Note: the PDK is modified. The flow below ran on IHP SG13G2 with a modified .lib file, in which the cells' delays, pin capacitances and power were randomly rescaled. The results are therefore not those of the original IHP SG13G2. The other PDK files (.lef, .gds, wire RC) are unchanged.

<file path="config.mk">
export PLATFORM = ihp-sg13g2
export DESIGN_NAME = fir_mac_ctrl
export DESIGN_NICKNAME = d
export VERILOG_FILES = /design/src/rtl/fir_pkg.sv /design/src/rtl/fir_delay_line.sv /design/src/rtl/fir_mac_ctrl.sv
export SDC_FILE = /design/constraint.sdc
export NUM_CORES = 1
export LEC_CHECK = 0
export ABC_AREA = 0
export BUFFER_PORTS_ARGS = -buffer_cell sg13g2_buf_4
export CAP_MARGIN = 40
export CORE_MARGIN = 20
export CORE_UTILIZATION = 30
export DETAILED_ROUTE_END_ITERATION = 10
export LIB_FILES = /design/modified/sg13g2_stdcell_typ_1p20V_25C.lib
export RECOVER_POWER = 25
export REMOVE_ABC_BUFFERS = 1
export SLEW_MARGIN = 20
export SYNTH_ARGS = -nofsm -noshare
export SYNTH_HDL_FRONTEND = slang
export SYNTH_SLANG_ARGS = --single-unit
</file>
<file path="constraint.sdc">
create_clock -name clk -period 3.4 [get_ports clk]
set_input_delay 0.51 -clock clk [delete_from_list [all_inputs] [get_ports clk]]
set_output_delay 0.51 -clock clk [all_outputs]
set_load 0.02 [all_outputs]
</file>
<file path="src/rtl/fir_pkg.sv">
// +-------------------------------------------------------------------------+
// | fir_pkg : shared types and helpers for the time-multiplexed FIR slice   |
// | Rev 1.0 - initial release                                               |
// +-------------------------------------------------------------------------+
`default_nettype none

package fir_pkg;

  typedef enum logic [1:0] {
    IDLE = 2'd0,
    MAC  = 2'd1,
    DONE = 2'd2
  } state_t;

  localparam int c_DEF_COEF = 1;

  // Wide enough that NTAPS full-scale products never wrap.
  function automatic int acc_width(input int dw, input int cw, input int ntaps);
    return dw + cw + $clog2(ntaps);
  endfunction

endpackage

`default_nettype wire

</file>
<file path="src/rtl/fir_delay_line.sv">
// +-------------------------------------------------------------------------+
// | fir_delay_line : NTAPS x DW circular sample buffer, write-at-head,      |
// |                  read port addressed by tap offset from the head        |
// | Rev 1.0 - initial release                                               |
// +-------------------------------------------------------------------------+
`default_nettype none

module fir_delay_line #(
  parameter int NTAPS = 4,
  parameter int DW    = 8
) (
  input  logic                     clk,
  input  logic                     rst,
  input  logic                     wr_en,
  input  logic [DW-1:0]            wr_data,
  input  logic [$clog2(NTAPS)-1:0] rd_tap,
  output logic [DW-1:0]            rd_data
);

  localparam int AW = $clog2(NTAPS);
  localparam logic [AW:0]   c_NTAPS = (AW+1)'(NTAPS);
  localparam logic [AW-1:0] c_LAST  = AW'(NTAPS - 1);

  logic [DW-1:0] r_line [NTAPS];
  logic [AW-1:0] r_head;
  logic [AW-1:0] w_head_next;
  logic [AW-1:0] w_rd_idx;

  assign w_head_next = (r_head == c_LAST) ? '0 : r_head + 1'b1;

  // (head - tap) mod NTAPS without relying on NTAPS being a power of two.
  assign w_rd_idx = AW'((r_head >= rd_tap) ? ({1'b0, r_head} - {1'b0, rd_tap})
                                           : ({1'b0, r_head} + c_NTAPS - {1'b0, rd_tap}));

  assign rd_data = r_line[w_rd_idx];

  always_ff @(posedge clk or negedge rst) begin
    if (!rst) begin
      r_head <= c_LAST;
      for (int i = 0; i < NTAPS; i++) begin
        r_line[i] <= '0;
      end
    end else if (wr_en) begin
      r_head              <= w_head_next;
      r_line[w_head_next] <= wr_data;
    end
  end

endmodule

`default_nettype wire

</file>
<file path="src/rtl/fir_mac_ctrl.sv">
// +-------------------------------------------------------------------------+
// | fir_mac_ctrl : FIR controller sharing one MAC across all taps, with     |
// |                coefficient register file and saturated output           |
// | Rev 1.0 - initial release                                               |
// +-------------------------------------------------------------------------+
`default_nettype none

module fir_mac_ctrl
  import fir_pkg::*;
#(
  parameter int NTAPS = 4,
  parameter int DW    = 8,
  parameter int CW    = 8,
  parameter int OW    = 16
) (
  input  logic                     clk,
  input  logic                     rst,
  input  logic [DW-1:0]            x_in,
  input  logic                     in_valid,
  output logic                     in_ready,
  output logic [OW-1:0]            y_out,
  output logic                     out_valid,
  input  logic                     out_ready,
  input  logic                     coef_we,
  input  logic [$clog2(NTAPS)-1:0] coef_addr,
  input  logic [CW-1:0]            coef_data,
  output logic                     coef_ready
);

  localparam int AW     = $clog2(NTAPS);
  localparam int c_ACCW = acc_width(DW, CW, NTAPS);
  localparam logic [AW-1:0] c_LAST = AW'(NTAPS - 1);

  state_t             r_state;
  state_t             w_state_next;
  logic [CW-1:0]      r_coef [NTAPS];
  logic [AW-1:0]      r_tap;
  logic [c_ACCW-1:0]  r_acc;
  logic [OW-1:0]      r_y;

  logic               w_accept;
  logic               w_coef_wr;
  logic               w_last;
  logic               w_addr_ok;
  logic [DW-1:0]      w_sample;
  logic [DW+CW-1:0]   w_prod;
  logic [c_ACCW-1:0]  w_acc_next;
  logic [OW-1:0]      w_y_sat;

  fir_delay_line #(
    .NTAPS (NTAPS),
    .DW    (DW)
  ) u_line (
    .clk     (clk),
    .rst     (rst),
    .wr_en   (w_accept),
    .wr_data (x_in),
    .rd_tap  (r_tap),
    .rd_data (w_sample)
  );

  // Every address is a real tap when NTAPS fills the address space.
  if (NTAPS == (1 << AW)) begin : g_addr_full
    assign w_addr_ok = 1'b1;
  end else begin : g_addr_range
    assign w_addr_ok = ({1'b0, coef_addr} < (AW+1)'(NTAPS));
  end

  assign w_prod     = r_coef[r_tap] * w_sample;
  assign w_acc_next = r_acc + {{(c_ACCW-DW-CW){1'b0}}, w_prod};

  if (c_ACCW > OW) begin : g_sat
    assign w_y_sat = (|w_acc_next[c_ACCW-1:OW]) ? '1 : w_acc_next[OW-1:0];
  end else begin : g_nosat
    assign w_y_sat = OW'(w_acc_next);
  end

  always_ff @(posedge clk or negedge rst) begin
    if (!rst) begin
      r_state <= IDLE;
    end else begin
      r_state <= w_state_next;
    end
  end

  // in_ready is the only output with a combinational input dependency (coef_we).
  always_comb begin
    w_state_next = r_state;
    w_accept     = 1'b0;
    w_coef_wr    = 1'b0;
    w_last       = 1'b0;
    in_ready     = 1'b0;
    coef_ready   = 1'b0;
    out_valid    = 1'b0;
    case (r_state)
      IDLE: begin
        coef_ready = 1'b1;
        in_ready   = !coef_we;
        w_coef_wr  = coef_we && w_addr_ok;
        w_accept   = in_valid && !coef_we;
        if (w_accept) begin
          w_state_next = MAC;
        end
      end
      MAC: begin
        w_last = (r_tap == c_LAST);
        if (w_last) begin
          w_state_next = DONE;
        end
      end
      DONE: begin
        out_valid = 1'b1;
        if (out_ready) begin
          w_state_next = IDLE;
        end
      end
      default: w_state_next = IDLE;
    endcase
  end

  always_ff @(posedge clk or negedge rst) begin
    if (!rst) begin
      for (int i = 0; i < NTAPS; i++) begin
        r_coef[i] <= CW'(c_DEF_COEF);
      end
    end else if (w_coef_wr) begin
      r_coef[coef_addr] <= coef_data;
    end
  end

  always_ff @(posedge clk or negedge rst) begin
    if (!rst) begin
      r_tap <= '0;
      r_acc <= '0;
      r_y   <= '0;
    end else if (w_accept) begin
      r_tap <= '0;
      r_acc <= '0;
    end else if (r_state == MAC) begin
      r_acc <= w_acc_next;
      if (w_last) begin
        r_y <= w_y_sat;
      end else begin
        r_tap <= r_tap + 1'b1;
      end
    end
  end

  assign y_out = r_y;

endmodule

`default_nettype wire
</file>
<file path="ihp-sg13g2_excerpts/config.mk">
# Some lines of ihp-sg13g2/config.mk
# A value set with ?= is a default, which the design's own settings replace.
export DONT_USE_CELLS += \
sg13g2_lgcp_1 \
sg13g2_sighold \
sg13g2_slgcp_1 \
sg13g2_dfrbp_2
export CORE_MARGIN ?= 17.5
export PLACE_DENSITY ?= 0.65
export MIN_ROUTING_LAYER    ?= Metal2
export MAX_ROUTING_LAYER    ?= Metal5
</file>
<file path="ihp-sg13g2_excerpts/tech.lef">
# Some lines of ihp-sg13g2/lef/sg13g2_tech.lef
LAYER Metal2
  TYPE ROUTING ;
  DIRECTION VERTICAL ;
  PITCH 0.48 ;
  WIDTH 0.20 ;
END Metal2
LAYER Metal3
  TYPE ROUTING ;
  DIRECTION HORIZONTAL ;
  PITCH 0.42 ;
  WIDTH 0.20 ;
END Metal3
LAYER Metal4
  TYPE ROUTING ;
  DIRECTION VERTICAL ;
  PITCH 0.48 ;
  WIDTH 0.20 ;
END Metal4
LAYER Metal5
  TYPE ROUTING ;
  DIRECTION HORIZONTAL ;
  PITCH 0.42 ;
  WIDTH 0.20 ;
END Metal5
# Some lines of ihp-sg13g2/lef/sg13g2_stdcell.lef
SITE CoreSite
  CLASS CORE ;
  SIZE 0.48 BY 3.78 ;
END CoreSite
</file>
<file path="ihp-sg13g2_excerpts/setRC.tcl">
# Some lines of ihp-sg13g2/setRC.tcl
# Resistance in kohm and capacitance in pF, per um of wire. Final timing uses extracted values instead.
set_layer_rc -layer Metal2 -resistance 2.53519E-03 -capacitance 1.69121E-04
set_layer_rc -layer Metal3 -resistance 1.54329E-03 -capacitance 1.82832E-04
set_layer_rc -layer Metal4 -resistance 6.31424E-04 -capacitance 1.66454E-04
set_layer_rc -layer Metal5 -resistance 6.84051E-04 -capacitance 8.57431E-05
set_wire_rc -signal -resistance 2.07259E-03 -capacitance 1.73072E-04
set_wire_rc -clock -resistance 2.48603E-03 -capacitance 1.44812E-04
</file>
<file path="ihp-sg13g2_excerpts/modified/cells.lib">
/* Modified .lib (not the original IHP SG13G2 values) */
/* An excerpt, not the whole library; the values are the modified ones that the flow read. Cells:
   for some kinds of gate, the type with the most instances after synthesis (run 1). It also covers
   part of the worst setup path after synthesis (run 1). Some of that path's arcs have their delay
   table, with only the index points near the path's slews and loads. Of an arc's conditions, only
   those that set its delay on the path are kept. The other tables are samples, cut to their first
   index points. Other cells, attributes and tables are omitted. */
/* /design/modified/sg13g2_stdcell_typ_1p20V_25C.lib (modified) */
library (sg13g2_stdcell_typ_1p20V_25C) {
  delay_model : table_lookup;
  capacitive_load_unit (1,pf);
  leakage_power_unit : "1pW";
  time_unit : "1ns";
  voltage_unit : "1V";
  nom_voltage : 1.2;
  power_lut_template (POWER_7x7ds1) {
    variable_1 : input_transition_time;
    variable_2 : total_output_net_capacitance;
  }
  lu_table_template (TIMING_DELAY_7x7ds1) {
    variable_1 : input_net_transition;
    variable_2 : total_output_net_capacitance;
  }
  power_lut_template (passive_POWER_7x1ds1) {
    variable_1 : input_transition_time;
  }
  cell (sg13g2_a21oi_1) {
    area : 9.072;
    cell_leakage_power : 151.11;
    pin (Y) {
      direction : "output";
      function : "!((A1*A2)+B1)";
    }
    pin (A1) {
      direction : "input";
      capacitance : 0.00403865;
      rise_capacitance : 0.00400113;
      fall_capacitance : 0.00407617;
    }
    pin (A2) {
      direction : "input";
      capacitance : 0.00408632;
      rise_capacitance : 0.0041484;
      fall_capacitance : 0.00402423;
    }
    pin (B1) {
      direction : "input";
      capacitance : 0.00385691;
      rise_capacitance : 0.00395139;
      fall_capacitance : 0.00376244;
    }
  }
  cell (sg13g2_a221oi_1) {
    area : 14.5152;
    pin (Y) {
      direction : "output";
      function : "!((A1*A2)+(B1*B2)+C1)";
      timing () {
        related_pin : "C1";
        timing_sense : negative_unate;
        timing_type : combinational;
        when : "(!A1 * !A2 * B1 * !B2)";
        cell_rise (TIMING_DELAY_7x7ds1) {
          index_1 ("0.0186, 0.0966, 0.174");
          index_2 ("0.001, 0.0234");
          values ( \
            "0.0419764, 0.157241", \
            "0.061571, 0.179524", \
            "0.0754115, 0.20165" \
          );
        }
      }
    }
    pin (A1) {
      direction : "input";
      capacitance : 0.00397518;
      rise_capacitance : 0.00394128;
      fall_capacitance : 0.00400908;
    }
    pin (A2) {
      direction : "input";
      capacitance : 0.00402331;
      rise_capacitance : 0.00408802;
      fall_capacitance : 0.00395861;
    }
    pin (B1) {
      direction : "input";
      capacitance : 0.00391887;
      rise_capacitance : 0.00390772;
      fall_capacitance : 0.00393002;
    }
    pin (B2) {
      direction : "input";
      capacitance : 0.00404759;
      rise_capacitance : 0.00413423;
      fall_capacitance : 0.00396096;
    }
    pin (C1) {
      direction : "input";
      capacitance : 0.00382691;
      rise_capacitance : 0.00393072;
      fall_capacitance : 0.0037231;
    }
  }
  cell (sg13g2_and2_1) {
    area : 9.072;
    cell_leakage_power : 284.853;
    pin (X) {
      direction : "output";
      function : "(A*B)";
      timing () {
        related_pin : "A";
        timing_sense : positive_unate;
        timing_type : combinational;
        cell_rise (TIMING_DELAY_7x7ds1) {
          index_1 ("0.0186, 0.0966, 0.174");
          index_2 ("0.001, 0.0234, 0.039");
          values ( \
            "0.0749162, 0.152643, 0.202027", \
            "0.111291, 0.190117, 0.239415", \
            "0.13516, 0.21492, 0.264474" \
          );
        }
      }
    }
    pin (A) {
      direction : "input";
      capacitance : 0.00322905;
      rise_capacitance : 0.00323135;
      fall_capacitance : 0.00322674;
    }
    pin (B) {
      direction : "input";
      capacitance : 0.00322087;
      rise_capacitance : 0.00328866;
      fall_capacitance : 0.00315308;
    }
  }
  cell (sg13g2_buf_1) {
    area : 7.2576;
    cell_leakage_power : 129.071;
    pin (X) {
      direction : "output";
      function : "A";
    }
    pin (A) {
      direction : "input";
      capacitance : 0.00334982;
      rise_capacitance : 0.00339324;
      fall_capacitance : 0.00330639;
    }
  }
  cell (sg13g2_buf_2) {
    area : 9.072;
    pin (X) {
      direction : "output";
      function : "A";
      timing () {
        related_pin : "A";
        timing_sense : positive_unate;
        timing_type : combinational;
        cell_fall (TIMING_DELAY_7x7ds1) {
          index_1 ("0.0186, 0.0966");
          index_2 ("0.001, 0.0468");
          values ( \
            "0.0628791, 0.126245", \
            "0.100249, 0.164953" \
          );
        }
      }
    }
    pin (A) {
      direction : "input";
      capacitance : 0.0038765;
      rise_capacitance : 0.00394124;
      fall_capacitance : 0.00381177;
    }
  }
  cell (sg13g2_dfrbpq_1) {
    area : 48.9888;
    cell_leakage_power : 847.457;
    pin (Q) {
      direction : "output";
      function : "IQ";
      timing () {
        related_pin : "CLK";
        timing_sense : non_unate;
        timing_type : rising_edge;
        cell_rise (TIMING_DELAY_7x7ds1) {
          index_1 ("0.0186, 0.0966, 0.174");
          index_2 ("0.001, 0.0234");
          values ( \
            "0.178196, 0.252574", \
            "0.221027, 0.29606", \
            "0.250289, 0.325185" \
          );
        }
      }
    }
    pin (CLK) {
      direction : "input";
      capacitance : 0.00368367;
      rise_capacitance : 0.00394924;
      fall_capacitance : 0.00337385;
      internal_power () {
        rise_power (passive_POWER_7x1ds1) {
          index_1 ("0.0186, 0.0966");
          values ( \
            "0.00784323, 0.00756895" \
          );
        }
      }
    }
    pin (D) {
      direction : "input";
      capacitance : 0.00188809;
      rise_capacitance : 0.00187467;
      fall_capacitance : 0.00190153;
    }
    pin (RESET_B) {
      direction : "input";
      capacitance : 0.00676526;
      rise_capacitance : 0.00677846;
      fall_capacitance : 0.00675425;
    }
    ff (IQ,IQN) {
      clear : "RESET_B'";
      clocked_on : "CLK";
      next_state : "D";
    }
  }
  cell (sg13g2_inv_1) {
    area : 5.4432;
    cell_leakage_power : 85.6844;
    pin (Y) {
      direction : "output";
      function : "!(A)";
    }
    pin (A) {
      direction : "input";
      capacitance : 0.00384238;
      rise_capacitance : 0.00391173;
      fall_capacitance : 0.00377305;
    }
  }
  cell (sg13g2_inv_2) {
    area : 7.2576;
    pin (Y) {
      direction : "output";
      function : "!(A)";
      timing () {
        related_pin : "A";
        timing_sense : negative_unate;
        timing_type : combinational;
        cell_fall (TIMING_DELAY_7x7ds1) {
          index_1 ("0.174, 0.3294, 0.6408");
          index_2 ("0.001, 0.0468");
          values ( \
            "0.0429622, 0.15119", \
            "0.0539328, 0.201876", \
            "0.0687964, 0.27678" \
          );
        }
      }
    }
    pin (A) {
      direction : "input";
      capacitance : 0.00760434;
      rise_capacitance : 0.00774038;
      fall_capacitance : 0.00746829;
    }
  }
  cell (sg13g2_mux2_1) {
    area : 18.144;
    cell_leakage_power : 445.874;
    pin (X) {
      direction : "output";
      function : "(!S*A0)+(S*A1)";
      internal_power () {
        related_pin : "S";
        rise_power (POWER_7x7ds1) {
          index_1 ("0.0186, 0.0966");
          index_2 ("0.001, 0.0234");
          values ( \
            "0.00608144, 0.00633644", \
            "0.00602024, 0.00626231" \
          );
        }
      }
    }
    pin (A0) {
      direction : "input";
      capacitance : 0.00375374;
      rise_capacitance : 0.00381106;
      fall_capacitance : 0.00369641;
    }
    pin (A1) {
      direction : "input";
      capacitance : 0.00389422;
      rise_capacitance : 0.00395132;
      fall_capacitance : 0.00383713;
    }
    pin (S) {
      direction : "input";
      capacitance : 0.00681792;
      rise_capacitance : 0.0068804;
      fall_capacitance : 0.00675544;
    }
  }
  cell (sg13g2_mux4_1) {
    area : 38.1024;
    pin (X) {
      direction : "output";
      function : "(A0*(!S0*!S1))+(A1*(S0*!S1))+(A2*(!S0*S1))+(A3*(S0*S1))";
      timing () {
        related_pin : "S0";
        timing_sense : negative_unate;
        timing_type : combinational;
        when : "(A2 * !A3 * S1)";
        cell_fall (TIMING_DELAY_7x7ds1) {
          index_1 ("0.0186, 0.0966, 0.174");
          index_2 ("0.001, 0.0234, 0.039");
          values ( \
            "0.120798, 0.170983, 0.195923", \
            "0.145345, 0.195443, 0.22045", \
            "0.161005, 0.211048, 0.235784" \
          );
        }
      }
    }
    pin (A0) {
      direction : "input";
      capacitance : 0.00375624;
      rise_capacitance : 0.00381494;
      fall_capacitance : 0.00369754;
    }
    pin (A1) {
      direction : "input";
      capacitance : 0.00372565;
      rise_capacitance : 0.00378074;
      fall_capacitance : 0.00367057;
    }
    pin (A2) {
      direction : "input";
      capacitance : 0.00375442;
      rise_capacitance : 0.00381078;
      fall_capacitance : 0.00369806;
    }
    pin (A3) {
      direction : "input";
      capacitance : 0.00383779;
      rise_capacitance : 0.00389258;
      fall_capacitance : 0.003783;
    }
    pin (S0) {
      direction : "input";
      capacitance : 0.0111359;
      rise_capacitance : 0.0132714;
      fall_capacitance : 0.00900032;
    }
    pin (S1) {
      direction : "input";
      capacitance : 0.00677437;
      rise_capacitance : 0.00684896;
      fall_capacitance : 0.00669978;
    }
  }
  cell (sg13g2_nand2_1) {
    area : 7.2576;
    cell_leakage_power : 108.057;
    pin (Y) {
      direction : "output";
      function : "!(A*B)";
    }
    pin (A) {
      direction : "input";
      capacitance : 0.00320338;
      rise_capacitance : 0.00324968;
      fall_capacitance : 0.00315708;
    }
    pin (B) {
      direction : "input";
      capacitance : 0.00330571;
      rise_capacitance : 0.00343659;
      fall_capacitance : 0.00317482;
    }
  }
  cell (sg13g2_nand3_1) {
    area : 9.072;
    pin (Y) {
      direction : "output";
      function : "!(A*B*C)";
      timing () {
        related_pin : "A";
        timing_sense : negative_unate;
        timing_type : combinational;
        cell_fall (TIMING_DELAY_7x7ds1) {
          index_1 ("0.0186, 0.0966, 0.174");
          index_2 ("0.001, 0.0234");
          values ( \
            "0.0289935, 0.11896", \
            "0.0458176, 0.143273", \
            "0.0565179, 0.166537" \
          );
        }
      }
    }
    pin (A) {
      direction : "input";
      capacitance : 0.00319654;
      rise_capacitance : 0.00323647;
      fall_capacitance : 0.00315662;
    }
    pin (B) {
      direction : "input";
      capacitance : 0.00334053;
      rise_capacitance : 0.00345755;
      fall_capacitance : 0.00322352;
    }
    pin (C) {
      direction : "input";
      capacitance : 0.00330688;
      rise_capacitance : 0.00344128;
      fall_capacitance : 0.00317248;
    }
  }
  cell (sg13g2_nor2_1) {
    area : 7.2576;
    cell_leakage_power : 126.044;
    pin (Y) {
      direction : "output";
      function : "!(A+B)";
    }
    pin (A) {
      direction : "input";
      capacitance : 0.00392248;
      rise_capacitance : 0.00388571;
      fall_capacitance : 0.00395924;
    }
    pin (B) {
      direction : "input";
      capacitance : 0.00376559;
      rise_capacitance : 0.00386067;
      fall_capacitance : 0.00367049;
    }
  }
  cell (sg13g2_nor2b_2) {
    area : 12.7008;
    pin (Y) {
      direction : "output";
      function : "!(A+!B_N)";
      timing () {
        related_pin : "B_N";
        timing_sense : positive_unate;
        timing_type : combinational;
        cell_rise (TIMING_DELAY_7x7ds1) {
          index_1 ("0.0186, 0.0966");
          index_2 ("0.001, 0.0468");
          values ( \
            "0.091912, 0.250359", \
            "0.136403, 0.294989" \
          );
        }
      }
    }
    pin (A) {
      direction : "input";
      capacitance : 0.00731643;
      rise_capacitance : 0.00751809;
      fall_capacitance : 0.00711478;
    }
    pin (B_N) {
      direction : "input";
      capacitance : 0.00345781;
      rise_capacitance : 0.00351528;
      fall_capacitance : 0.00340034;
    }
  }
  cell (sg13g2_o21ai_1) {
    area : 9.072;
    cell_leakage_power : 160.833;
    pin (Y) {
      direction : "output";
      function : "!((A1+A2)*B1)";
      timing () {
        related_pin : "A1";
        timing_sense : negative_unate;
        timing_type : combinational;
        cell_fall (TIMING_DELAY_7x7ds1) {
          index_1 ("0.0186, 0.0966");
          index_2 ("0.001, 0.0234");
          values ( \
            "0.0440256, 0.134315", \
            "0.0695516, 0.167727" \
          );
        }
      }
    }
    pin (A1) {
      direction : "input";
      capacitance : 0.00451788;
      rise_capacitance : 0.004642;
      fall_capacitance : 0.00439375;
    }
    pin (A2) {
      direction : "input";
      capacitance : 0.0044764;
      rise_capacitance : 0.0047269;
      fall_capacitance : 0.0042259;
    }
    pin (B1) {
      direction : "input";
      capacitance : 0.0043009;
      rise_capacitance : 0.00442149;
      fall_capacitance : 0.00418032;
    }
  }
  cell (sg13g2_or3_1) {
    area : 12.7008;
    cell_leakage_power : 159.719;
    pin (X) {
      direction : "output";
      function : "(A+B+C)";
      timing () {
        related_pin : "A";
        timing_sense : positive_unate;
        timing_type : combinational;
        cell_rise (TIMING_DELAY_7x7ds1) {
          index_1 ("0.0186, 0.0966");
          index_2 ("0.001, 0.0234, 0.039");
          values ( \
            "0.0658475, 0.134841, 0.179425", \
            "0.107551, 0.176947, 0.22149" \
          );
        }
      }
    }
    pin (A) {
      direction : "input";
      capacitance : 0.00277583;
      rise_capacitance : 0.00278715;
      fall_capacitance : 0.00276452;
    }
    pin (B) {
      direction : "input";
      capacitance : 0.00270456;
      rise_capacitance : 0.00274389;
      fall_capacitance : 0.00266524;
    }
    pin (C) {
      direction : "input";
      capacitance : 0.0025713;
      rise_capacitance : 0.00267435;
      fall_capacitance : 0.00246825;
    }
  }
  cell (sg13g2_xnor2_1) {
    area : 14.5152;
    cell_leakage_power : 410.958;
    pin (Y) {
      direction : "output";
      function : "!(A^B)";
      timing () {
        related_pin : "B";
        timing_sense : positive_unate;
        timing_type : combinational;
        when : "A";
        cell_rise (TIMING_DELAY_7x7ds1) {
          index_1 ("0.0186, 0.0966, 0.174");
          index_2 ("0.001, 0.0234, 0.039");
          values ( \
            "0.0564997, 0.111964, 0.147494", \
            "0.0832747, 0.139989, 0.17585", \
            "0.100994, 0.15845, 0.194483" \
          );
        }
      }
      timing () {
        related_pin : "B";
        timing_sense : non_unate;
        timing_type : combinational;
        cell_rise (TIMING_DELAY_7x7ds1) {
          index_1 ("0.0186, 0.0966");
          index_2 ("0.001, 0.0234");
          values ( \
            "0.0391262, 0.149574", \
            "0.0626145, 0.179465" \
          );
        }
      }
      internal_power () {
        related_pin : "B";
        rise_power (POWER_7x7ds1) {
          index_1 ("0.0186, 0.0966");
          index_2 ("0.001, 0.0234");
          values ( \
            "0.00755693, 0.00752552", \
            "0.0072366, 0.00738636" \
          );
        }
      }
    }
    pin (A) {
      direction : "input";
      capacitance : 0.00550935;
      rise_capacitance : 0.00554188;
      fall_capacitance : 0.00547683;
    }
    pin (B) {
      direction : "input";
      capacitance : 0.00498654;
      rise_capacitance : 0.00500742;
      fall_capacitance : 0.00496567;
    }
  }
}
</file>
(results with the modified .lib)
# Yosys cells after proc, flatten, opt, wreduce, memory -nomap -nowiden
# Index checks and enable logic that the tools add are counted.
dict set report totals {
  reg_bits 104
  output_inout_bits 19
  inputBits 23
  wordCells 80
}
dict set report op_classes {
  reduce_logical 10
  multipliers 1
  magnitude_cmp 7
  bitwise 5
  n_eq_ne 8
  addsub 6
  n_mux 30
}
# operator count
set op_table {}
lappend op_table {{$bwmux W32} 2}
lappend op_table {{$mux W8} 6}
lappend op_table {{$mux W18} 2}
lappend op_table {{$bmux W8 S2} 2}
lappend op_table {{$demux W8 S2} 2}
lappend op_table {{$add A18 B16 Y18} 1}
lappend op_table {{$mul A8 B8 Y16} 1}
lappend op_table {{$mux W16} 1}
lappend op_table {{$mux W2} 8}
lappend op_table {{$ge A3 B3 Y1 const B} 4}
lappend op_table {{$not A2 Y3} 4}
lappend op_table {{$add A2 B1 Y2 const B} 3}
lappend op_table {{$eq A2 B2 Y1 const B} 3}
lappend op_table {{$lt A3 B1 Y1 const B} 2}
lappend op_table {{$mux W1} 6}
lappend op_table {{$ne A2 B2 Y1 const B} 3}
lappend op_table {{$pmux W2 S3} 1}
lappend op_table {{$reduce_and A3 Y1} 2}
lappend op_table {{$sub A2 B2 Y2} 2}
lappend op_table {{$logic_and A1 B1 Y1} 3}
lappend op_table {{$eq A2 B1 Y1 const B} 1}
lappend op_table {{$ge A2 B2 Y1} 1}
lappend op_table {{$logic_not A2 Y1} 1}
lappend op_table {{$ne A2 B1 Y1 const B} 1}
lappend op_table {{5 further kinds} 5}

# Depth between registers and ports, before layout
# Gate-level depths: netlist (run 1).
dict set report depth {
  ltp_word 11
  ltp_mapped 26
  depth_no_buf 20
}

# Cells and area by module
# A second synthesis (run 1) with hierarchy kept.
dict set report hier_totals {
  hier_cells 1107
  hier_area_um2 16399.7
}
# mod area_per_inst_um2 cells_per_inst seq_area_each_um2 n_inst
set modules_own_cells {}
lappend modules_own_cells {fir_mac_ctrl 13485.8 980 3429.2 1}
lappend modules_own_cells {fir_delay_line 2913.9 127 1665.6 1}

# Worst setup path after synthesis (run 1)
# Ideal clock, no wire load.
dict set report synth_timing {
  kind {register to register}
  from {register r_tap[0]}
  to {register r_y[11], in the netlist y_out[11]}
  n_path_buf 5
  slack_ps 189
  stages_incl_launch_ff 25
  setup_ps 142
  arrival_ps 3069
  cell_sequence {dfrbpq_1 > buf_8 > buf_4 > buf_4 > mux4_1 > buf_2 > a221oi_1 > xnor2_1 > xnor2_1 > nor2b_2 > xnor2_1 > xnor2_1 > o21ai_1 > inv_2 > nor2_2 > o21ai_1 > a221oi_1 > a221oi_1 > nor2b_2 > a21o_1 > nand3_1 > mux2_2 > nor2b_2 > buf_8 > a22oi_1}
}
dict set report synth_between {
  elab_chain_cells 10
  elab_cells_between_ends 19
  cone_classes {add/sub: 3; mul: 1; order compare: 1; eq/ne: 1; mux: 9; bitwise: 2; reduce/logical: 2}
}
# element line
set synth_lines {}
lappend synth_lines {{start: declaration} fir_mac_ctrl.sv:37} ;# logic [AW-1:0] r_tap;
lappend synth_lines {{start signal: assignment} fir_mac_ctrl.sv:144} ;# r_tap <= r_tap + 1'b1;
lappend synth_lines {{$sub A2 B2 Y2, or another cell as far along} fir_delay_line.sv:33} ;# : ({1'b0, r_head} + c_NTAPS - {1'b0, rd_tap}));
lappend synth_lines {{$mux W2} fir_delay_line.sv:32} ;# assign w_rd_idx = AW'((r_head >= rd_tap) ? ({1'b0, r_head} - {1'b0, rd_tap})
lappend synth_lines {{$not A2 Y3 (implied by the code)} fir_delay_line.sv:35} ;# assign rd_data = r_line[w_rd_idx];
lappend synth_lines {{$bmux W8 S2} fir_delay_line.sv:35}
lappend synth_lines {{$mux W8 (implied by the code) (2 in series)} fir_delay_line.sv:35}
lappend synth_lines {{$mul A8 B8 Y16} fir_mac_ctrl.sv:69} ;# assign w_prod = r_coef[r_tap] * w_sample;
lappend synth_lines {{$add A18 B16 Y18} fir_mac_ctrl.sv:70} ;# assign w_acc_next = r_acc + {{(c_ACCW-DW-CW){1'b0}}, w_prod};
lappend synth_lines {{$reduce_or A2 Y1} fir_mac_ctrl.sv:73} ;# assign w_y_sat = (|w_acc_next[c_ACCW-1:OW]) ? '1 : w_acc_next[OW-1:0];
lappend synth_lines {{$mux W16} fir_mac_ctrl.sv:73}
lappend synth_lines {{end signal: assignment} fir_mac_ctrl.sv:142} ;# r_y <= w_y_sat;
lappend synth_lines {{end: declaration} fir_mac_ctrl.sv:39} ;# logic [OW-1:0] r_y;
# Parallel ways exist; a longest one is shown, timed or not. The select of a mux whose other input is x is not followed.
# A chain may end at the register's enable or synchronous reset.

# Worst setup path after layout (run 1)
dict set report layout_timing {
  from {register r_tap[1]}
  to {register r_acc[4]}
}
dict set report layout_between {
  elab_chain_cells 10
  elab_cells_between_ends 16
  cone_classes {add/sub: 3; mul: 1; order compare: 1; mux: 9; bitwise: 2}
}
# element line
set layout_lines {}
lappend layout_lines {{$sub A2 B2 Y2, or another cell as far along} fir_delay_line.sv:33}
lappend layout_lines {{$mux W2} fir_delay_line.sv:32}
lappend layout_lines {{$not A2 Y3 (implied by the code)} fir_delay_line.sv:35}
lappend layout_lines {{$bmux W8 S2} fir_delay_line.sv:35}
lappend layout_lines {{$mux W8 (implied by the code) (2 in series)} fir_delay_line.sv:35}
lappend layout_lines {{$mul A8 B8 Y16 (*)} fir_mac_ctrl.sv:69}
lappend layout_lines {{$add A18 B16 Y18 (*)} fir_mac_ctrl.sv:70}
lappend layout_lines {{$mux W18 (*)} fir_mac_ctrl.sv:139} ;# end else if (r_state == MAC) begin
lappend layout_lines {{$mux W18 (*)} fir_mac_ctrl.sv:136} ;# end else if (w_accept) begin
lappend layout_lines {{end signal: assignment} fir_mac_ctrl.sv:140} ;# r_acc <= w_acc_next;
lappend layout_lines {{end: declaration} fir_mac_ctrl.sv:38} ;# logic [c_ACCW-1:0] r_acc;
# Every way passes the cells marked *; elsewhere a longest branch is shown, timed or not. The select of a mux whose other input is x is not followed.

# Cells and area after synthesis (run 1), for the excerpt's cell types
# cell count total_area_um2
set synth_cell_usage {}
lappend synth_cell_usage {dfrbpq_1 104 5094.8}
lappend synth_cell_usage {nand2_1 95 689.5}
lappend synth_cell_usage {xnor2_1 89 1291.9}
lappend synth_cell_usage {o21ai_1 89 807.4}
lappend synth_cell_usage {mux2_1 73 1324.5}
lappend synth_cell_usage {inv_1 71 386.5}
lappend synth_cell_usage {nor2_1 53 384.7}
lappend synth_cell_usage {a21oi_1 50 453.6}
lappend synth_cell_usage {nand3_1 44 399.2}
lappend synth_cell_usage {buf_1 36 261.3}
lappend synth_cell_usage {a221oi_1 31 450.0}
lappend synth_cell_usage {and2_1 23 208.7}
lappend synth_cell_usage {buf_2 23 208.7}
lappend synth_cell_usage {mux4_1 15 571.5}
lappend synth_cell_usage {or3_1 14 177.8}
lappend synth_cell_usage {nor2b_2 5 63.5}
lappend synth_cell_usage {inv_2 1 7.3}
lappend synth_cell_usage {{other types (23)} 230 2794.6}
lappend synth_cell_usage {{all cells} 1046 15575.2}

# Worst setup path after synthesis (run 1), arc by arc
# Ideal clock, no wire load.
dict set report synth_path_start {
  kind {register to register}
  launch_clock_arrival_ns 0.0000
}
# cell pins edge_in_out input_slew_ns fanout load_pF arc_delay_ns out_arrival_ns
set synth_path_arcs {}
lappend synth_path_arcs {dfrbpq_1 {CLK -> Q} {rise -> rise} 0.0000 1 0.0129 0.2074 0.2074}
lappend synth_path_arcs {buf_8 {A -> X} {rise -> rise} 0.0716 10 0.0483 0.1033 0.3106}
lappend synth_path_arcs {buf_4 {A -> X} {rise -> rise} 0.0405 10 0.0471 0.1240 0.4346}
lappend synth_path_arcs {buf_4 {A -> X} {rise -> rise} 0.0653 10 0.0874 0.1721 0.6067}
lappend synth_path_arcs {mux4_1 {S0 -> X} {rise -> fall} 0.1046 1 0.0038 0.1532 0.7600}
lappend synth_path_arcs {buf_2 {A -> X} {fall -> fall} 0.0269 8 0.0306 0.1078 0.8678}
lappend synth_path_arcs {a221oi_1 {C1 -> Y} {fall -> rise} 0.0604 3 0.0114 0.1067 0.9745}
lappend synth_path_arcs {xnor2_1 {A -> Y} {rise -> rise} 0.1456 1 0.0050 0.1077 1.0822}
lappend synth_path_arcs {xnor2_1 {B -> Y} {rise -> rise} 0.0749 2 0.0086 0.0952 1.1774}
lappend synth_path_arcs {nor2b_2 {B_N -> Y} {rise -> rise} 0.0908 3 0.0136 0.1765 1.3540}
lappend synth_path_arcs {xnor2_1 {B -> Y} {rise -> rise} 0.0954 1 0.0050 0.0930 1.4470}
lappend synth_path_arcs {xnor2_1 {B -> Y} {rise -> fall} 0.0686 2 0.0100 0.0823 1.5292}
lappend synth_path_arcs {o21ai_1 {A1 -> Y} {fall -> rise} 0.0682 5 0.0282 0.2637 1.7930}
lappend synth_path_arcs {inv_2 {A -> Y} {rise -> fall} 0.2927 2 0.0116 0.0835 1.8764}
lappend synth_path_arcs {nor2_2 {A -> Y} {fall -> rise} 0.0643 2 0.0093 0.0929 1.9693}
lappend synth_path_arcs {o21ai_1 {A1 -> Y} {rise -> fall} 0.0727 1 0.0040 0.0744 2.0437}
lappend synth_path_arcs {a221oi_1 {A2 -> Y} {fall -> rise} 0.0462 4 0.0165 0.1849 2.2286}
lappend synth_path_arcs {a221oi_1 {A1 -> Y} {rise -> fall} 0.1879 2 0.0096 0.1116 2.3402}
lappend synth_path_arcs {nor2b_2 {A -> Y} {fall -> rise} 0.0888 2 0.0092 0.0888 2.4290}
lappend synth_path_arcs {a21o_1 {B1 -> X} {rise -> rise} 0.0789 1 0.0032 0.0593 2.4883}
lappend synth_path_arcs {nand3_1 {A -> Y} {rise -> fall} 0.0210 4 0.0176 0.0964 2.5847}
lappend synth_path_arcs {mux2_2 {S -> X} {fall -> rise} 0.1100 3 0.0120 0.1137 2.6984}
lappend synth_path_arcs {nor2b_2 {B_N -> Y} {rise -> rise} 0.0288 5 0.0299 0.1977 2.8961}
lappend synth_path_arcs {buf_8 {A -> X} {rise -> rise} 0.1700 10 0.0416 0.1376 3.0337}
lappend synth_path_arcs {a22oi_1 {B1 -> Y} {rise -> fall} 0.0417 1 0.0019 0.0351 3.0687}
dict set report synth_capture {
  arrival_ns 3.0687
  required_time_ns 3.2577
  slack_ns 0.1889
}

(results with the modified .lib)
==> impl_metrics.csv, run 1 <==
group,metric,value,unit
clock_tree,clockRootBuffer,"buf_8",
synth,synth_common_cells,"dfrbpq_1, nand2_1, o21ai_1, xnor2_1, mux2_1",
clock_tree,numCtsBuffers,17,
global_route,metal4_usage,0.000299,
worst_hold_path,hold_path.class,"in -> reg",
floorplanning,initial_core_util,0.307,
synth,syn_area,0.0156,mm2
worst_hold_path,hold-path-cell-count,2,
layout,syn_to_final_growth,18.3,%
route,routed_wl,32200,um
floorplanning,pin_count,42,
synth,ys_seq_elements,104,
clock_tree,clk_pin_slew,0.04,ns
synth,yosysSeqAreaShare,0.327,
clock_tree,h-tree-depth,4,
worst_setup_path,cp_max_fo,8,
layout,antennaDiodeCount,0,
timing,slew_violations,0,
worst_setup_path,crit_buf_inv,20,
worst_setup_path,arrival,3.65,ns
clock_tree,clk-insertion-delay-late,0.40,ns
worst_setup_path,cp.required,3.65,ns
job,maxCapViolCount,0,
floorplanning,n_tap_cell,0,
worst_setup_path,cp_slowest_cell,"dfrbpq_2",
route,wl_metal2,16700,um
global_route,antenna_found_initial,0,
layout,layout.area.seq,0.00510,mm2
route,wl_metal3,14400,um
placed_design,place_hpwl,24900,um
timing,fanout_violations,1,
timing,setup_viol,1,
synth,synth_top_area_frac,0.327,
placed_design,dp_slack,-0.0432,ns
timing,finalHoldViolations,0,
floorplanning,rows,59,
global_route,gr-usage-metal2,0.139,
timing,hold_slack,0.276,ns
route,post_drt_wl_per_cell,25.0,um
synth,syn_inst,1046,
worst_setup_path,critPathMaxStageDelay,0.24,ns
timing,clock.fmax,294,MHz
layout,fill_cells,3256,
clock_tree,cts_buffer_depth,2,
status,status,"finished with violations",
timing,period_minus_slack,3.40,ns
worst_setup_path,reg2reg_depth,30,
layout,layout.nets,1306,
worst_setup_path,cp-start-kind,"flop",
layout,multi_input_area,0.00939,mm2
route,drtPass1Iterations,5,
synth,synth_area_leaders,"dfrbpq_1, mux2_1, xnor2_1, o21ai_1, nand2_1",
timing,layout_setup_ws,-0.00186,ns
route,avgViaCountPerCell,6.28,
synth,yosysWarningCount,1,
worst_setup_path,crit_top_cell,"buf_1",
timing,worst_pin_slew,0.400,ns
timing,timing.slew.headroom,0.841,
worst_setup_path,criticalPathCategory,"reg -> reg",
global_route,grt_pass1_wl,49600,um
clock_tree,cts_tree,"built",
route,ant_nets,0,
global_route,grt_use_total,0.0576,
global_route,grt_start_max_net_pins,17,
synth,synth_top_cell_by_area,"dfrbpq_1",
route,initialDrtViolationCount,395,
global_route,grt_pass1_vias,7788,
worst_setup_path,worstSetupPathDepth,30,
layout,fin_util,0.363,
layout,drive_gt1_frac,0.112,
clock_tree,cts_sinks,104,
synth,avgSynthCellArea,14.9,um2
synth,synth.most_common_cell,"dfrbpq_1",
global_route,grt_overflow,0,
timing,rsz0062_at_grt,"true",
placed_design,gp_congestion,0.501,
status,violations,"fanout limit, setup timing",
global_route,metal3_usage,0.0958,
floorplanning,die_x,268,um
route,num_vias,8096,
floorplanning,die-height,268,um
clock_tree,ctsHoldBuffers,0,
route,wl_metal4,1110,um
timing,fin_skew,0.0444,ns
route,drc,0,
placed_design,portBuffers,41,
synth,synth.distinct_cells,40,
worst_setup_path,worst_setup_path_end_kind,"flop",
synth,ys.flop_type,"dfrbpq_1",
timing,final.setup.tns,-0.00186,ns
floorplanning,die-area,0.0718,mm2
timing,fin_crit_sh,1.00,
worst_setup_path,crit_family,"buffers and inverters",
floorplanning,core_area,0.0507,mm2
global_route,busiest_layer,"Metal2",
## sequential cells by signal (all words and copies together), names as in the netlist
name	cells
r_coef	32
r_state	2
y_out	16
u_line.r_line	32
r_tap	2
r_acc	18
u_line.r_head	2
## logic make-up (layout without fill, tap and decap cells)
family,count (synthesis),count (layout),synth area share
AO/OA/AOI/OAI,238,238,0.161
XOR/XNOR,123,123,0.115
buffers and inverters,146,389,0.0737
flip-flops,104,104,0.327
multiplexers,89,89,0.123
AND/OR/NAND/NOR,346,346,0.200
## layer usage
metal	share of wire	vias up
Metal1	-	4235
Metal2	0.52	3656
Metal3	0.45	205
Metal4	0.035	0
Metal5	0	-
## cell usage in the layout, fill, tap and decap left out, types with 14 or more instances in the layout
master / count
dfrbpq_1: 100
buf_4: 48
buf_2: 32
mux4_1: 15
xnor2_1: 89
a21o_1: 29
inv_1: 71
or3_1: 14
nor2_1: 52
buf_8: 14
or2_1: 14
a221oi_1: 31
mux2_1: 71
o21ai_1: 89
nand2_1: 95
nand2b_1: 15
buf_16: 16
nand4_1: 16
a21oi_1: 49
nand3_1: 44
buf_1: 207
a22oi_1: 37
and2_1: 21
xor2_1: 34
## area by class of cell
class                      instances  share of cell area
clock buffer                      25              0.0446
inverter                          72              0.0214
multi-input combinational        796               0.509
sequential                       104               0.277
timing repair buffer             292               0.148
## path summary, 6_finish.rpt
kind                                      to  slack, ns       from
setup / recovery                    r_acc[4]     -0.002   r_tap[1]
hold / removal             u_line.r_line[12]       0.28    x_in[4]
setup reg to reg                    r_acc[4]     -0.002   r_tap[1]
hold reg to reg                    r_coef[0]       0.31  r_coef[0]
max in group asynchronous  u_line.r_line[18]       1.97        rst
min in group asynchronous           y_out[3]       0.48        rst
## timing repair
item                       CTS  global route
gates resized for setup     10            34
pin swaps                    8            63
setup endpoints to repair   10            20
gates cloned                 0             0
setup buffers                9            92
## per-stage QoR
step,cells,instance area [um2]
after floorplan,972,14800
after global placement,1163,16700
after detailed placement,1163,16700
after CTS,1197,17600
after global routing,1289,18400
final,1289,18400
Power of run 1 is left out: the tool's default activity adds up to more than one toggle a clock period on the data nets, which glitch-free logic cannot reach.
==> run 2, diff against run 1 <==
- PLACE_DENSITY: not set -> 0.46
(results with the modified .lib)
==> impl_metrics.csv, run 2 (synthesis results as in run 1) <==
group,metric,value,unit
status,status,"finished with violations",
status,violations,"fanout limit",
layout,antennaDiodeCount,0,
layout,layout.nets,1311,
worst_setup_path,criticalPathCategory,"reg -> reg",
timing,clock.fmax,301,MHz
timing,finalHoldViolations,0,
floorplanning,core_area,0.0507,mm2
worst_setup_path,cp-start-kind,"flop",
global_route,grt_start_max_net_pins,17,
floorplanning,rows,59,
clock_tree,cts_buffer_depth,2,
route,drc,0,
global_route,busiest_layer,"Metal2",
worst_hold_path,hold-path-cell-count,2,
floorplanning,die-height,268,um
worst_setup_path,ff2ff_setup_slack,0.07,ns
clock_tree,numCtsBuffers,17,
worst_setup_path,r2r_start,"r_tap[1]",
floorplanning,pin_count,42,
floorplanning,die_x,268,um
floorplanning,die-area,0.0718,mm2
route,routed_wl,33100,um
clock_tree,clk-insertion-delay-late,0.38,ns
layout,drive_gt1_frac,0.121,
placed_design,gp_congestion,0.496,
layout,largestRegisters,"r_coef (32), u_line.r_line (32), r_acc (18)",
route,drtPass1Iterations,4,
timing,setup_viol,0,
job,maxCapViolCount,0,
global_route,grt_pass1_wl,52300,um
clock_tree,cts_sinks,104,
global_route,grt_use_total,0.0613,
timing,fin_crit_sh,0.978,
worst_setup_path,cp_max_fo,8,
timing,fin_skew,0.00619,ns
route,post_drt_wl_per_cell,25.6,um
clock_tree,ctsHoldBuffers,0,
layout,final_common_cell,"buf_1",
layout,final_cell_mix,"buf_1, dfrbpq_1, nand2_1, o21ai_1, xnor2_1",
timing,period_minus_slack,3.33,ns
route,avgViaCountPerCell,6.09,
placed_design,dp_cells,1239,
worst_setup_path,worst_setup_path_end_kind,"flop",
worst_hold_path,min_from,"x_in[0]",
clock_tree,clockRootBuffer,"buf_8",
placed_design,place_hpwl,26700,um
layout,final_cells,1294,
global_route,metal3_usage,0.0991,
global_route,grt_pass1_vias,8050,
worst_hold_path,min_to,"u_line.r_line[0]",
route,num_vias,7883,
placed_design,portBuffers,41,
timing,timing.slew.headroom,0.742,
clock_tree,h-tree-depth,4,
timing,fanout_violations,1,
timing,slew_violations,0,
worst_setup_path,r2r-end,"y_out[1]",
clock_tree,cts_tree,"built",
route,ant_nets,0,
global_route,grt_overflow,0,
worst_setup_path,reg2reg_depth,22,
worst_hold_path,hold_path.class,"in -> reg",
layout,syn_to_final_growth,18.6,%
timing,worst_pin_slew,0.647,ns
worst_setup_path,cp.required,3.64,ns
global_route,metal4_usage,0.000597,
worst_setup_path,arrival,3.57,ns
route,initialDrtViolationCount,363,
floorplanning,initial_core_util,0.307,
global_route,antenna_found_initial,0,
timing,rsz0062_at_grt,"true",
clock_tree,clk_pin_slew,0.04,ns
floorplanning,n_tap_cell,0,
global_route,gr-usage-metal2,0.151,
[run 2: timing repair]
item                       4_1_cts  5_1_grt
pin swaps                       13       42
setup endpoints to repair       16       20
setup buffers                   10       21
gates resized for setup          9       24
[run 2: per-layer routing]
layer	vias to the layer above	wire length, um
Metal1	4235	-
Metal2	3566	17700
Metal3	82	14900
Metal4	0	519
Metal5	-	0
[run 2: layout make-up]
cell class,count,area (um2)
Inverter,72,397
Clock buffer,25,822
Fill cell,3322,32300
Timing Repair Buffer,297,2760
Sequential cell,104,5100
Multi-Input combinational cell,796,9390
[run 2: worst max-delay path, stage by stage, from the launching register on]
cell      delay, ns
dfrbpq_2       0.23
xor2_1         0.16
buf_2          0.19
buf_2          0.14
mux4_1         0.24
and2_1         0.15
xnor2_1        0.09
xnor2_1        0.09
nor2b_1        0.10
o21ai_1        0.24
buf_1          0.14
a21oi_1        0.05
or3_1          0.15
xnor2_1        0.10
or2_1          0.11
nor2b_1        0.15
nor2b_2        0.17
a21o_1         0.06
nand3_1        0.07
mux2_2         0.10
nor2b_2        0.22
buf_8          0.17
a22oi_1        0.05
[run 2: worst max-delay path by stage]
stage                          end        startpoint
after detailed placement  y_out[0]          r_tap[0]
after global routing      y_out[1]          r_tap[1]
after CTS                 y_out[1]          r_tap[1]
final                     y_out[1]          r_tap[1]
after global placement    y_out[9]  u_line.r_head[1]
after floorplan           y_out[0]          r_tap[0]
[run 2: stage by stage]
stage / hold WS, ns / instance area, um2 / utilization / TNS [ns] / setup WS [ns]
after CTS: 0.252 / 18200 / 0.359 / 0 / 0.00560
after detailed placement: 0.301 / 17300 / 0.341 / -0.385 / -0.0367
after global routing: 0.248 / 18500 / 0.364 / -3.56 / -0.230
after floorplan: 0.285 / 14800 / - / -51.58 / -1.94
final: 0.296 / 18500 / 0.364 / 0 / 0.0737
after global placement: 0.296 / 17300 / 0.341 / -0.0484 / -0.00722
Power of run 2 is left out for the same reason.
==> run 3, diff against run 2 <==
- SETUP_SLACK_MARGIN: not set -> 0.5
(results with the modified .lib)
==> impl_metrics.csv, run 3 (synthesis results as in run 1) <==
group,metric,value,unit
route,drc,0,
clock_tree,clk_pin_slew,0.04,ns
floorplanning,die-area,0.0718,mm2
worst_setup_path,crit_buf_inv,22,
worst_setup_path,critPathMaxStageDelay,0.24,ns
clock_tree,clockRootBuffer,"buf_8",
timing,period_minus_slack,3.49,ns
status,status,"finished with violations",
placed_design,gp_congestion,0.496,
timing,setup_viol,2,
route,num_vias,8166,
timing,worst_pin_slew,0.641,ns
floorplanning,die_x,268,um
timing,rsz0062_at_grt,"true",
clock_tree,h-tree-depth,4,
timing,slew_violations,0,
placed_design,dp_slack,-0.0367,ns
timing,fanout_violations,1,
job,maxCapViolCount,0,
route,avgViaCountPerCell,6.04,
clock_tree,numCtsBuffers,17,
layout,drive_gt1_frac,0.126,
layout,largestRegisters,"r_coef (32), u_line.r_line (32), r_acc (18)",
floorplanning,die-height,268,um
route,drtPass1Iterations,5,
floorplanning,rows,59,
layout,antennaDiodeCount,0,
placed_design,portBuffers,41,
route,routed_wl,33900,um
global_route,grt_start_max_net_pins,17,
worst_setup_path,crit_top_cell,"buf_1",
layout,final_common_cell,"buf_1",
layout,fill_cells,3315,
global_route,grt_overflow,0,
timing,clock.fmax,286,MHz
floorplanning,n_tap_cell,0,
worst_setup_path,cp_slowest_cell,"dfrbpq_2",
floorplanning,pin_count,42,
floorplanning,initial_core_util,0.307,
floorplanning,core_area,0.0507,mm2
route,initialDrtViolationCount,403,
layout,final_cell_mix,"buf_1, dfrbpq_1, nand2_1, o21ai_1, xnor2_1",
worst_setup_path,cp_max_fo,7,
timing,timing.slew.headroom,0.744,
global_route,grt_pass1_wl,53900,um
global_route,grt_use_total,0.0630,
worst_setup_path,criticalPathCategory,"reg -> reg",
timing,fin_crit_sh,1.03,
clock_tree,ctsHoldBuffers,0,
worst_setup_path,worst_setup_path_end_kind,"flop",
layout,syn_to_final_growth,21.6,%
placed_design,place_hpwl,26700,um
worst_hold_path,hold_path.class,"in -> reg",
global_route,grt_pass1_vias,8305,
clock_tree,cts_sinks,104,
worst_setup_path,crit_family,"buffers and inverters",
worst_setup_path,cp-start-kind,"flop",
worst_setup_path,arrival,3.74,ns
timing,finalHoldViolations,0,
clock_tree,cts_tree,"built",
clock_tree,cts_buffer_depth,2,
timing,fin_skew,0.0395,ns
global_route,antenna_found_initial,0,
layout,layout.nets,1369,
route,post_drt_wl_per_cell,25.1,um
route,ant_nets,0,
worst_setup_path,cp.required,3.65,ns
status,violations,"fanout limit, setup timing",
timing,layout_setup_ws,-0.0924,ns
clock_tree,clk-insertion-delay-late,0.40,ns
run 3: repair_timing:
action,4_1_cts,5_1_grt
setup endpoints to repair,26,28
setup buffers,72,16
gates resized for setup,36,12
pin swaps,61,21
run 3: worst paths after layout:
path	from	end	slack, ns	depth (start not counted)
min	coef_data[7]	r_coef[23]	0.28	2
min reg2reg	r_acc[4]	r_acc[4]	0.31	2
max in group asynchronous	rst	r_acc[9]	1.92	4
min in group asynchronous	rst	r_coef[21]	0.52	1
max	r_tap[0]	r_acc[4]	-0.09	31
max reg2reg	r_tap[0]	r_acc[4]	-0.09	31
run 3: layout make-up:
class,instances,area (um2),share of cell area
Inverter,72,399,0.0211
Sequential cell,104,5100,0.269
Clock buffer,25,822,0.0434
Timing Repair Buffer,355,3210,0.169
Multi-Input combinational cell,796,9410,0.497
run 3: stage by stage:
stage                     area [um2]  std cells  setup TNS [ns]   util  hold WS, ns
after floorplan                14800        972          -51.58      -        0.285
after global placement         17300       1239         -0.0484  0.341        0.296
after detailed placement       17300       1239          -0.385  0.341        0.301
after CTS                      18800       1336               0  0.370        0.252
after global routing           18900       1352           -4.05  0.373        0.174
final                          18900       1352          -0.157  0.373        0.285
run 3: per-layer routing:
layer	global-route usage	up-vias	wire [um]
Metal2	0.157	3682	17900
Metal1	-	4351	-
Metal5	0	-	0
Metal3	0.100	133	15100
Metal4	0.000597	0	932
Power of run 3 is left out for the same reason.
